[config.mk]
export PLATFORM = ihp-sg13g2
export DESIGN_NAME = tile_scheduler_flat
export DESIGN_NICKNAME = d
export VERILOG_FILES = /design/src/rtl/typhoon_pkg.sv /design/src/rtl/tile_scheduler_if.sv /design/src/rtl/tile_scheduler_done_tracker.sv /design/src/rtl/tile_scheduler.sv /design/src/flat_wrapper.sv
export SDC_FILE = /design/constraint.sdc
export NUM_CORES = 1
export LEC_CHECK = 0
export ABC_AREA = 1
export BUFFER_PORTS_ARGS = -buffer_cell sg13g2_buf_2
export CORE_ASPECT_RATIO = 1.4
export CORE_MARGIN = 25
export CORE_UTILIZATION = 57
export CTS_CLUSTER_DIAMETER = 40
export DETAILED_ROUTE_END_ITERATION = 8
export MAX_ROUTING_LAYER = Metal4
export PLACE_DENSITY = 0.9
export SYNTH_ARGS = -nofsm -noshare
export SYNTH_HDL_FRONTEND = slang
export SYNTH_SLANG_ARGS = --single-unit
export TNS_END_PERCENT = 5
[constraint.sdc]
create_clock -name BOARD_CLK -period 2.3 [get_ports BOARD_CLK]
set_input_delay 0.115 -clock BOARD_CLK [delete_from_list [all_inputs] [get_ports BOARD_CLK]]
set_output_delay 0.115 -clock BOARD_CLK [all_outputs]
set_load 0.02 [all_outputs]
[src/rtl/typhoon_pkg.sv]
// Shared types and default geometry for the tiled render pipeline.
package typhoon_pkg;

    localparam int unsigned COORD_W      = 10;
    localparam int unsigned DEF_TILE_DIM = 8;
    localparam int unsigned DEF_SCREEN_W = 640;
    localparam int unsigned DEF_SCREEN_H = 480;

    typedef logic [COORD_W-1:0] coord_t;

    // Tile descriptor handed to a unit with its start pulse.
    typedef struct packed {
        coord_t x;
        coord_t y;
        logic   id;
    } tile_t;

    typedef enum logic [1:0] {
        S_IDLE,
        S_RUN,
        S_DRAIN,
        S_SWAP
    } sched_state_t;

endpackage

[src/rtl/tile_scheduler_if.sv]
// Handshake and coordinate bundle between the tile scheduler and the
// rasterizer, framebuffer streamer and VGA path.
interface tile_scheduler_if;
    import typhoon_pkg::*;

    logic   frameStart;
    logic   autoRun;
    logic   vblank;

    logic   rasterStart;
    logic   rasterDone;
    logic   rasterTileID;
    coord_t rasterX;
    coord_t rasterY;

    logic   streamStart;
    logic   streamDone;
    logic   streamTileID;
    coord_t streamX;
    coord_t streamY;

    logic   bufferSelect;
    logic   frameDone;
    logic   busy;

    modport master (
        input  frameStart, autoRun, vblank, rasterDone, streamDone,
        output rasterStart, rasterTileID, rasterX, rasterY,
        output streamStart, streamTileID, streamX, streamY,
        output bufferSelect, frameDone, busy
    );

    modport slave (
        output frameStart, autoRun, vblank, rasterDone, streamDone,
        input  rasterStart, rasterTileID, rasterX, rasterY,
        input  streamStart, streamTileID, streamX, streamY,
        input  bufferSelect, frameDone, busy
    );

endinterface

[src/rtl/tile_scheduler_done_tracker.sv]
// Per-unit pending flag: set by a start pulse, cleared by a rising edge of
// the unit's done level.
module done_tracker (
    input  logic clk,
    input  logic rst,
    input  logic start,
    input  logic done,
    output logic pending
);

    logic flag_q;
    logic done_prev_q;
    logic rise_c;

    assign rise_c = done & ~done_prev_q;

    always_ff @(posedge clk or posedge rst) begin
        if (rst) begin
            flag_q      <= 1'b0;
            done_prev_q <= 1'b0;
        end else begin
            done_prev_q <= done;
            if (start) begin
                flag_q <= 1'b1;
            end else if (rise_c) begin
                flag_q <= 1'b0;
            end
        end
    end

    // Edge seen this cycle already counts as cleared so the scheduler can
    // issue the next start on the following cycle.
    assign pending = flag_q & ~rise_c;

endmodule

[src/rtl/tile_scheduler.sv]
// Tile-by-tile frame sequencer: ping-pongs two tile buffers between the
// rasterizer and the framebuffer streamer, then flips the display buffer.
// Define TYPHOON_VSYNC_SWAP_EN to hold the buffer flip until vblank.
module tile_scheduler
    import typhoon_pkg::*;
#(
    parameter int unsigned TILE_DIM = DEF_TILE_DIM,
    parameter int unsigned SCREEN_W = DEF_SCREEN_W,
    parameter int unsigned SCREEN_H = DEF_SCREEN_H
) (
    input  logic             BOARD_CLK,
    input  logic             Reset,
    tile_scheduler_if.master bus
);

    localparam coord_t LAST_X = COORD_W'(SCREEN_W - TILE_DIM);
    localparam coord_t LAST_Y = COORD_W'(SCREEN_H - TILE_DIM);
    localparam coord_t STEP   = COORD_W'(TILE_DIM);

    sched_state_t state;
    tile_t        raster_q;
    tile_t        stream_q;
    logic         raster_start_q;
    logic         stream_start_q;
    logic         buf_sel_q;
    logic         frame_done_q;
    logic         busy_q;

    logic         raster_pending;
    logic         stream_pending;
    logic         go_c;
    logic         last_tile_c;
    logic         row_end_c;
    logic         issue_raster_c;
    logic         issue_stream_c;
    logic         swap_c;

`ifdef TYPHOON_VSYNC_SWAP_EN
    assign swap_c = bus.vblank;
`else
    logic vblank_unused;
    assign vblank_unused = bus.vblank;
    assign swap_c        = 1'b1;
`endif

    // Start-pulse decisions; also feed the pending trackers.
    always_comb begin
        issue_raster_c = 1'b0;
        issue_stream_c = 1'b0;
        go_c           = bus.frameStart | bus.autoRun;
        row_end_c      = (raster_q.x == LAST_X);
        last_tile_c    = row_end_c && (raster_q.y == LAST_Y);
        case (state)
            S_IDLE: begin
                issue_raster_c = go_c;
            end
            S_RUN: begin
                if (!raster_pending && !stream_pending) begin
                    issue_stream_c = 1'b1;
                    issue_raster_c = !last_tile_c;
                end
            end
            default: begin
            end
        endcase
    end

    done_tracker u_raster_trk (
        .clk     (BOARD_CLK),
        .rst     (Reset),
        .start   (issue_raster_c),
        .done    (bus.rasterDone),
        .pending (raster_pending)
    );

    done_tracker u_stream_trk (
        .clk     (BOARD_CLK),
        .rst     (Reset),
        .start   (issue_stream_c),
        .done    (bus.streamDone),
        .pending (stream_pending)
    );

    always_ff @(posedge BOARD_CLK or posedge Reset) begin
        if (Reset) begin
            state          <= S_IDLE;
            raster_q       <= '0;
            stream_q       <= '0;
            raster_start_q <= 1'b0;
            stream_start_q <= 1'b0;
            buf_sel_q      <= 1'b0;
            frame_done_q   <= 1'b0;
            busy_q         <= 1'b0;
        end else begin
            raster_start_q <= issue_raster_c;
            stream_start_q <= issue_stream_c;
            frame_done_q   <= 1'b0;
            case (state)
                S_IDLE: begin
                    busy_q <= go_c;
                    if (go_c) begin
                        raster_q <= '0;
                        state    <= S_RUN;
                    end
                end
                S_RUN: begin
                    if (issue_stream_c) begin
                        stream_q <= raster_q;
                        if (last_tile_c) begin
                            state <= S_DRAIN;
                        end else begin
                            raster_q.x  <= row_end_c ? '0 : raster_q.x + STEP;
                            raster_q.y  <= row_end_c ? raster_q.y + STEP : raster_q.y;
                            raster_q.id <= ~raster_q.id;
                        end
                    end
                end
                S_DRAIN: begin
                    if (!stream_pending) begin
                        state <= S_SWAP;
                    end
                end
                S_SWAP: begin
                    if (swap_c) begin
                        buf_sel_q    <= ~buf_sel_q;
                        frame_done_q <= 1'b1;
                        state        <= S_IDLE;
                    end
                end
                default: begin
                    state <= S_IDLE;
                end
            endcase
        end
    end

    assign bus.rasterStart  = raster_start_q;
    assign bus.rasterTileID = raster_q.id;
    assign bus.rasterX      = raster_q.x;
    assign bus.rasterY      = raster_q.y;
    assign bus.streamStart  = stream_start_q;
    assign bus.streamTileID = stream_q.id;
    assign bus.streamX      = stream_q.x;
    assign bus.streamY      = stream_q.y;
    assign bus.bufferSelect = buf_sel_q;
    assign bus.frameDone    = frame_done_q;
    assign bus.busy         = busy_q;

endmodule
[src/flat_wrapper.sv]
// flat-port wrapper written by rule: the top's interface ports become plain ports
module tile_scheduler_flat import typhoon_pkg::*;
#(
    parameter int unsigned TILE_DIM = DEF_TILE_DIM,
    parameter int unsigned SCREEN_W = DEF_SCREEN_W,
    parameter int unsigned SCREEN_H = DEF_SCREEN_H
)
  (BOARD_CLK, Reset, bus_frameStart, bus_autoRun, bus_vblank, bus_rasterDone, bus_streamDone, bus_rasterStart, bus_rasterTileID, bus_rasterX, bus_rasterY, bus_streamStart, bus_streamTileID, bus_streamX, bus_streamY, bus_bufferSelect, bus_frameDone, bus_busy);
  tile_scheduler_if bus_i ();
  input  logic BOARD_CLK;
  input  logic Reset;
  input wire logic [$bits(bus_i.frameStart)-1:0] bus_frameStart;
  input wire logic [$bits(bus_i.autoRun)-1:0] bus_autoRun;
  input wire logic [$bits(bus_i.vblank)-1:0] bus_vblank;
  input wire logic [$bits(bus_i.rasterDone)-1:0] bus_rasterDone;
  input wire logic [$bits(bus_i.streamDone)-1:0] bus_streamDone;
  output wire logic [$bits(bus_i.rasterStart)-1:0] bus_rasterStart;
  output wire logic [$bits(bus_i.rasterTileID)-1:0] bus_rasterTileID;
  output wire logic [$bits(bus_i.rasterX)-1:0] bus_rasterX;
  output wire logic [$bits(bus_i.rasterY)-1:0] bus_rasterY;
  output wire logic [$bits(bus_i.streamStart)-1:0] bus_streamStart;
  output wire logic [$bits(bus_i.streamTileID)-1:0] bus_streamTileID;
  output wire logic [$bits(bus_i.streamX)-1:0] bus_streamX;
  output wire logic [$bits(bus_i.streamY)-1:0] bus_streamY;
  output wire logic [$bits(bus_i.bufferSelect)-1:0] bus_bufferSelect;
  output wire logic [$bits(bus_i.frameDone)-1:0] bus_frameDone;
  output wire logic [$bits(bus_i.busy)-1:0] bus_busy;
  assign bus_i.frameStart = bus_frameStart;
  assign bus_i.autoRun = bus_autoRun;
  assign bus_i.vblank = bus_vblank;
  assign bus_i.rasterDone = bus_rasterDone;
  assign bus_i.streamDone = bus_streamDone;
  assign bus_rasterStart = bus_i.rasterStart;
  assign bus_rasterTileID = bus_i.rasterTileID;
  assign bus_rasterX = bus_i.rasterX;
  assign bus_rasterY = bus_i.rasterY;
  assign bus_streamStart = bus_i.streamStart;
  assign bus_streamTileID = bus_i.streamTileID;
  assign bus_streamX = bus_i.streamX;
  assign bus_streamY = bus_i.streamY;
  assign bus_bufferSelect = bus_i.bufferSelect;
  assign bus_frameDone = bus_i.frameDone;
  assign bus_busy = bus_i.busy;
  tile_scheduler #(.TILE_DIM(TILE_DIM), .SCREEN_W(SCREEN_W), .SCREEN_H(SCREEN_H)) u_core (.BOARD_CLK(BOARD_CLK), .Reset(Reset), .bus(bus_i));
endmodule
==> impl_metrics.tcl, run 1 <==
set metrics [dict create \
    synth_top_area_share_pct 56.8 \
    grt_usage_pct 7.86 \
    peakVddDrop_uv 4180 \
    die_h_um 143 \
    timing.final.crit_share_pct 69.0 \
    yosysMostFrequentCell "nand2_1" \
    yosys-top-cells-area "dfrbpq_1, nand2_1, a21oi_1" \
    fin_skew_ns 0.00694 \
    cp-start-kind "input port" \
    place_ws_ns 0.830 \
    postCtsResizedCells 0 \
    cp_slowest_cell "dlygate4sd3_1" \
    num_io_pins 54 \
    final_area_um2 4110 \
    required_ns 2.41 \
    vias 1551 \
    antenna_found_initial 0 \
    diodes 0 \
    cpPeakStageDelay_ns 0.34 \
    multi_input_area_um2 1200 \
    seqPwrFrac_pct 57.6 \
    tap_cells 0 \
    place_area_um2 3910 \
    use_metal3_pct 7.39 \
    portBuffers 40 \
    p_per_area_nw_per_um2 586 \
    cts_tree "built" \
    gr-total-overflow 0 \
    rows 24 \
    power_mw 2.41 \
    rsz0062_at_grt "false" \
    power.internal_mw 1.71 \
    max_clock_freq_mhz 630 \
    dieWidth_um 117 \
    synth_common_cells "nand2_1, dfrbpq_1, nor2_1" \
    drc 0 \
    grt_pass1_vias 1567 \
    grtUsagemetal2_pct 16.3 \
    grt_pass1_wl_um 10200 \
    yosys.area.top_type "dfrbpq_1" \
    drive_gt1_share_pct 21.4 \
    max_slew_margin_pct 90.2 \
    routedWlPerCell_um 22.2 \
    drtIter0Drc 102 \
    cts_max_level 3 \
    crit_chain "dlygate4sd3_1 > buf_2 > inv_2 > o21ai_1 > inv_1 > nor2_2 > nand2_2 > nand2_2 > buf_1 > nand2_2 > nand2_1 > nand2_1" \
    clk_latency_ns 0.22 \
    path_class "in2reg" \
    hold_ws_ns 0.167 \
    yosysSeqAreaShare_pct 56.8 \
    crit_top_cell "nand2_2" \
    yosysWarnings 1 \
    firstDrtPassIters 4 \
    n_fill_cell 304 \
    synth_area_um2 3530 \
    setup_viol 0 \
    fanout_violations 0 \
    status "finished, final reports clean" \
    cts-root-buf "buf_4" \
    routed_wl_um 6450 \
    cts_buffer_depth 2 \
    area_growth_pct 16.3 \
    min_period_ns 1.59 \
    drv_cap 0 \
    worst_slew_pin_slew_ns 0.245 \
    nets 292 \
    worstSetupEndpointType "flop" \
    place_congestion 0.612 \
    avgViaCountPerCell 5.35 \
    cp_max_fo 8 \
    hpwl_um 5220 \
    die_area_um2 16700 \
    busiest_layer "Metal2" \
    start_util_pct 59.2 \
    grtUsagemetal4_pct 0 \
    drv_slew 0 \
    clk_pin_slew_ns 0.05 \
    avgSynthCellArea_um2 15.6 \
    synth.distinct_cells 20 \
    ant_nets 0 \
    clockPowerShare_pct 13.0 \
    hold_path_class "in2reg" \
    numCtsBuffers 9 \
    regArea_um2 2010 \
    cts.sinks 41 \
    arrival_ns 1.69 \
    core_area_um2 5970 \
    sw_frac_of_total_pct 29.2 \
    ys_ff_latch 41 \
    finalHoldViolations 0 \
    syn-instance-count 226 \
    setup_ws_ns 0.714 \
    p_switching_mw 0.702 \
    grt_max_degree 9 \
    p_leak_nw 135 \
    synth-main-ff-cell "dfrbpq_1" \
    combinationalPowerShare_pct 29.4 \
    tns_ns 0 \
]
## power by group through the flow
stage                     combinational (mW)  clock [mW]  sequential [mW]
after floorplan                        0.371           0             1.50
after global placement                 0.690           0             1.39
after detailed placement               0.717           0             1.40
after CTS                              0.721       0.319             1.39
after global routing                   0.790       0.348             1.41
final                                  0.709       0.313             1.39
## cell families (layout without fill, tap and decap cells)
group | count (synthesis) | in the layout | synth area share [%]
AND/OR/NAND/NOR | 108 | 108 | 24.7
buffers and inverters | 45 | 98 | 8.93
flip-flops | 41 | 41 | 56.8
AO/OA/AOI/OAI | 25 | 25 | 6.42
multiplexers | 4 | 4 | 2.05
XOR/XNOR | 2 | 2 | 0.821
other | 1 | 12 | 0.205
## metrics by stage
step | util [%] | instances
after floorplan | - | 237
after global placement | 65.5 | 272
after detailed placement | 65.5 | 272
after CTS | 68.9 | 290
after global routing | 68.9 | 290
final | 68.9 | 290
## area by class of cell
class                      count  share of cell area, %
clock buffer                   9                   3.18
clock inverter                 7                  0.927
inverter                      27                   3.71
multi-input combinational    139                   29.3
sequential                    41                   48.9
tie                           12                   2.12
timing repair buffer          55                   11.9
## metal layers
metal,wire (µm),up-vias
Metal4,137,0
Metal3,2590,25
Metal2,3730,678
Metal5,0,-
Metal1,-,848
## sequential cells by signal, summed over array words and instances, names as in the netlist
name and cells:
u_core.bus.bufferSelect 1, u_core.bus.busy 1, u_core.bus.frameDone 1, u_core.bus.rasterStart 1, u_core.bus.rasterTileID 1, u_core.bus.rasterX 7, u_core.bus.rasterY 7, u_core.bus.streamStart 1
u_core.bus.streamTileID 1, u_core.bus.streamX 7, u_core.bus.streamY 7, u_core.state 2, u_core.u_raster_trk.done_prev_q 1, u_core.u_raster_trk.flag_q 1, u_core.u_stream_trk.done_prev_q 1, u_core.u_stream_trk.flag_q 1
## path summary, 6_finish.rpt
check / startpoint / end / slack, ns / cells after the start
setup reg to reg: u_core.state[0] / u_core.bus.rasterY[4] / 0.80 / 10
max in group asynchronous: Reset / u_core.bus.rasterStart / 1.43 / 5
hold / removal: bus_autoRun / u_core.bus.busy / 0.17 / 3
setup / recovery: bus_streamDone / u_core.bus.rasterY[4] / 0.71 / 12
min in group asynchronous: Reset / u_core.bus.rasterY[5] / 0.23 / 2
hold reg to reg: u_core.bus.bufferSelect / u_core.bus.bufferSelect / 0.29 / 1
## repair_timing
item | in CTS | in global routing
hold endpoints to repair | 2 | 0
endpoints found under the setup margin | 0 | 0
hold buffers | 2 | 0
setup buffers | 0 | 0
## layout by cell type (no fill, tap or decap)
master and instances:
xnor2_1 2, dfrbpq_1 41, nor2b_2 2, inv_2 3, nor2_1 25, nand4_1 1
nand2b_1 3, buf_1 13, o21ai_1 5, a21oi_1 20, tielo 12, mux2_1 4
nand2_1 47, buf_2 40, nand3_1 14, nor4_1 1, nand2_2 6, dlygate4sd3_1 2
buf_4 9, nor3_1 7, inv_1 31, nor2_2 2
## worst max-delay path: cells and delay by family
| kind | cells | cell delay, ns |
|---|---|---|
| buffers and inverters | 5 | 0.73 |
| and+or+nand+nor | 6 | 0.66 |
| AOI/OAI and AO/OA | 1 | 0.19 |
(Power assumes the default switching activity.)
==> run 2: changes to the inputs <==
--- a/config.mk
+++ b/config.mk
@@ -9,11 +9,11 @@
 export BUFFER_PORTS_ARGS = -buffer_cell sg13g2_buf_2
 export CORE_ASPECT_RATIO = 1.4
 export CORE_MARGIN = 25
-export CORE_UTILIZATION = 57
+export CORE_UTILIZATION = 48
 export CTS_CLUSTER_DIAMETER = 40
 export DETAILED_ROUTE_END_ITERATION = 8
 export MAX_ROUTING_LAYER = Metal4
-export PLACE_DENSITY = 0.9
+export PLACE_DENSITY = 0.81
 export SYNTH_ARGS = -nofsm -noshare
 export SYNTH_HDL_FRONTEND = slang
 export SYNTH_SLANG_ARGS = --single-unit
==> constraint.sdc (replaced) <==
create_clock -name BOARD_CLK -period 1.4 [get_ports BOARD_CLK]
set_input_delay 0.07 -clock BOARD_CLK [delete_from_list [all_inputs] [get_ports BOARD_CLK]]
set_output_delay 0.07 -clock BOARD_CLK [all_outputs]
set_load 0.02 [all_outputs]
==> run 2 against run 1 <==
Die area is 11% higher. Cell count is 2.4% higher. Non-clock buffer count is 7 higher. Critical path depth is 3 lower. Register-to-register slack worse by 0.63 ns. Clock skew hardly changed. Sequential share of layout area is 0.64 points lower. Cell area is 1.3% higher. Combinational power is 65% higher. First-iteration DRC count is 24% higher. Power is 65% higher. Routed wire length is 0.34% higher. Largest cell class unchanged.
==> impl_metrics.tcl, run 2 (same netlist as run 1, synthesis figures left out) <==
set metrics [dict create \
    drive_gt1_share_pct 21.5 \
    clk_latency_ns 0.23 \
    clk_pin_slew_ns 0.05 \
    start_util_pct 49.9 \
    drv_slew 0 \
    max_clock_freq_mhz 805 \
    portBuffers 40 \
    regArea_um2 2010 \
    grt_pass1_wl_um 10400 \
    place_congestion 0.616 \
    drc 0 \
    cp_slowest_cell "dlygate4sd3_1" \
    cts_buffer_depth 2 \
    worst_slew_pin_slew_ns 0.190 \
    area_growth_pct 17.8 \
    drv_cap 0 \
    setup_viol 0 \
    rsz0062_at_grt "false" \
    avgViaCountPerCell 5.22 \
    drtIter0Drc 126 \
    diodes 0 \
    crit_top_cell "buf_1" \
    crit_chain "dlygate4sd3_1 > buf_2 > inv_2 > o21ai_1 > inv_1 > nor2_2 > buf_1 > buf_1 > mux2_1" \
    cp_top_family "buffers and inverters" \
    grt_pass1_vias 1634 \
    final_cell_mix "nand2_1, buf_2, dfrbpq_1" \
    antenna_found_initial 0 \
    grt_usage_pct 6.94 \
    power_mw 3.97 \
    finalHoldViolations 0 \
    tap_cells 0 \
    die_area_um2 18600 \
    max_slew_margin_pct 92.4 \
    hold_path_class "in2async" \
    rows 26 \
    tns_ns 0 \
    n_fill_cell 408 \
    die_h_um 152 \
    num_io_pins 54 \
    p_leak_nw 198 \
    hpwl_um 5130 \
    place_ws_ns 0.179 \
    cp_max_fo 8 \
    cts.sinks 41 \
    worstSetupEndpointType "flop" \
    cts_max_level 3 \
    final_common_cell "nand2_1" \
    cpPeakStageDelay_ns 0.35 \
    routed_wl_um 6470 \
    finish.utilization_pct 58.8 \
    cts-root-buf "buf_4" \
    cp_num_buf_inv 6 \
    routedWlPerCell_um 21.8 \
    timing.final.crit_share_pct 88.7 \
    gr-total-overflow 0 \
    ant_nets 0 \
    firstDrtPassIters 4 \
    numCtsBuffers 9 \
    cts_tree "built" \
    core_area_um2 7080 \
    grt_max_degree 9 \
    p_per_area_nw_per_um2 953 \
    place_area_um2 3960 \
    vias 1551 \
    peakVddDrop_uv 8420 \
    cp-start-kind "input port" \
    min_period_ns 1.24 \
    arrival_ns 1.35 \
    path_class "in2reg" \
    multi_input_area_um2 1200 \
    status "finished, final reports clean" \
    setup_ws_ns 0.158 \
    fanout_violations 0 \
    nets 299 \
    cts_setup_buffers 0 \
    final_area_um2 4160 \
    required_ns 1.51 \
    fin_skew_ns 0.00700 \
    dieWidth_um 123 \
]
==> run 2: metal layers <==
layer	global-route usage, %	wire (µm)
Metal5	-	0
Metal4	0.0973	148
Metal3	7.51	2680
Metal2	13.1	3640
==> run 2: timing repair <==
item                       CTS  global route
hold buffers                 2             0
setup endpoints to repair    0             1
hold endpoints to repair     2             0
gates resized for setup      0             1
==> run 2: path summary, 6_finish.rpt <==
| path | from | depth (start not counted) | endpoint | slack [ns] |
|---|---|---|---|---|
| worst max register to register | u_core.state[0] | 7 | u_core.bus.streamY[7] | 0.17 |
| worst min-delay path | Reset | 2 | u_core.bus.rasterY[9] | 0.11 |
| min in group BOARD_CLK | bus_autoRun | 3 | u_core.bus.busy | 0.13 |
| max in group asynchronous | Reset | 4 | u_core.bus.rasterStart | 0.80 |
| worst max-delay path | bus_streamDone | 9 | u_core.bus.streamY[7] | 0.16 |
| worst min register to register | u_core.bus.bufferSelect | 1 | u_core.bus.bufferSelect | 0.29 |
==> run 2: power by group <==
group | internal, mW | switching [mW]
Clock | 0.251 | 0.265
Sequential | 2.13 | 0.148
Combinational | 0.439 | 0.735
Total | 2.82 | 1.15
==> run 2: layout make-up <==
class | instances | share of cell area [%]
clock buffer | 9 | 3.14
clock inverter | 7 | 0.915
inverter | 27 | 3.66
multi-input combinational | 139 | 28.9
sequential | 41 | 48.2
tie | 12 | 2.09
timing repair buffer | 62 | 13.1
==> run 2: per-stage QoR <==
step | hold WS (ns) | cells
after floorplan | 0.102 | 237
after global placement | 0.170 | 279
after detailed placement | 0.171 | 279
after CTS | 0.106 | 297
after global routing | 0.0963 | 297
final | 0.114 | 297
==> run 3: changes to the inputs <==
--- a/config.mk
+++ b/config.mk
@@ -9,11 +9,11 @@
 export BUFFER_PORTS_ARGS = -buffer_cell sg13g2_buf_2
 export CORE_ASPECT_RATIO = 1.4
 export CORE_MARGIN = 25
-export CORE_UTILIZATION = 48
+export CORE_UTILIZATION = 44
 export CTS_CLUSTER_DIAMETER = 40
 export DETAILED_ROUTE_END_ITERATION = 8
 export MAX_ROUTING_LAYER = Metal4
-export PLACE_DENSITY = 0.81
+export PLACE_DENSITY = 0.76
 export SYNTH_ARGS = -nofsm -noshare
 export SYNTH_HDL_FRONTEND = slang
 export SYNTH_SLANG_ARGS = --single-unit
==> run 3 against run 2 <==
Critical path depth up 1. Largest cell class unchanged. Cell area up 0.13%. Clock power up 1%. Sequential power about the same. Via count down 2.0%. Sequential share of layout area down 0.063 points.
==> impl_metrics.tcl, run 3 (same netlist as run 1, synthesis figures left out) <==
set metrics [dict create \
    ant_nets 0 \
    grt_usage_pct 6.88 \
    required_ns 1.50 \
    finish.utilization_pct 54.6 \
    final_cell_mix "nand2_1, dfrbpq_1, buf_2" \
    num_io_pins 54 \
    firstDrtPassIters 4 \
    sw_frac_of_total_pct 29.3 \
    cts_setup_buffers 0 \
    die_area_um2 19600 \
    antenna_found_initial 0 \
    grtUsagemetal2_pct 14.1 \
    power.internal_mw 2.82 \
    tap_cells 0 \
    vias 1520 \
    fanout_violations 0 \
    grt_pass1_wl_um 10300 \
    place_congestion 0.614 \
    dp.cells 277 \
    setup_viol 0 \
    timing.final.crit_share_pct 91.2 \
    drtIter0Drc 111 \
    combinationalPowerShare_pct 29.6 \
    drc 0 \
    layout.cells.non_filler 295 \
    diodes 0 \
    grt_pass1_vias 1573 \
    r2r_setup_slack_ns 0.16 \
    final_common_cell "nand2_1" \
    clockPowerShare_pct 13.1 \
    place_ws_ns 0.168 \
    start_util_pct 46.2 \
    tns_ns 0 \
    cts_buffer_depth 2 \
    peakVddDrop_uv 8780 \
    grt_max_degree 9 \
    cts_tree "built" \
    nets 297 \
    min_period_ns 1.28 \
    p_per_area_nw_per_um2 956 \
    drv_slew 0 \
    rsz0062_at_grt "false" \
    hold_path_class "in2reg" \
    cts.sinks 41 \
    p_switching_mw 1.17 \
    path_class "in2reg" \
    power_mw 3.99 \
    hold_ws_ns 0.102 \
    cts-root-buf "buf_4" \
    rows 27 \
    hpwl_um 5360 \
    grtUsagemetal4_pct 0 \
    clk_pin_slew_ns 0.04 \
    worst_slew_pin_slew_ns 0.220 \
    routed_wl_um 6640 \
    clk_latency_ns 0.23 \
    numCtsBuffers 9 \
    core_area_um2 7640 \
    worstSetupEndpointType "flop" \
    use_metal3_pct 6.64 \
    cp-start-kind "input port" \
    busiest_layer "Metal2" \
    drive_gt1_share_pct 21.7 \
    portBuffers 40 \
    arrival_ns 1.38 \
    postCtsResizedCells 0 \
    p_leak_nw 236 \
    area_growth_pct 18.0 \
    avgViaCountPerCell 5.15 \
    place_area_um2 3970 \
    finalHoldViolations 0 \
    die_h_um 156 \
    seqPwrFrac_pct 57.3 \
    dieWidth_um 126 \
    fin_skew_ns 0.00556 \
    max_slew_margin_pct 91.2 \
    status "finished, final reports clean" \
    final_area_um2 4170 \
    cp_max_fo 8 \
    gr-total-overflow 0 \
    setup_ws_ns 0.123 \
    max_clock_freq_mhz 783 \
    routedWlPerCell_um 22.5 \
    cts_max_level 3 \
    drv_cap 0 \
]
## run 3: layer usage
layer	routed length, µm	part of all wire [%]
Metal5	0	0
Metal3	2680	40
Metal2	3920	59
Metal4	38	0.57
## run 3: path summary, 6_finish.rpt
kind / start / endpoint / depth (start not counted)
max reg2reg: u_core.state[0] / u_core.bus.streamX[7] / 8
max: bus_streamDone / u_core.bus.streamX[7] / 10
min in group asynchronous: Reset / u_core.bus.rasterY[6] / 2
min reg2reg: u_core.bus.streamX[3] / u_core.bus.streamX[3] / 2
min: bus_autoRun / u_core.bus.busy / 3
max in group asynchronous: Reset / u_core.bus.streamStart / 4
## run 3: critical path, cell delays in order
cell	delay [ns]
dlygate4sd3_1	0.34
buf_2	0.08
inv_2	0.02
o21ai_1	0.19
inv_1	0.08
nor2_2	0.08
buf_1	0.17
buf_1	0.19
nor2_1	0.07
a21oi_1	0.09
## run 3: final cells by class
class                      count  area (µm²)
fill                         438        3470
sequential                    41        2010
multi-input combinational    139        1200
timing repair buffer          60         550
inverter                      27         152
clock buffer                   9         131
tie                           12        87.1
clock inverter                 7        38.1
## run 3: power by group through the flow
stage | Sequential (mW) | Clock [mW] | Combinational (mW)
4_1_cts | 2.29 | 0.532 | 1.21
6_report | 2.28 | 0.522 | 1.18
3_5_place_dp | 2.30 | 0 | 1.20
2_1_floorplan | 2.46 | 0 | 0.609
3_3_place_gp | 2.29 | 0 | 1.17
5_1_grt | 2.32 | 0.584 | 1.33
## run 3: timing repair
item	in CTS	in global routing
hold buffers	2	0
endpoints found under the hold margin	2	0
endpoints found under the setup margin	0	0
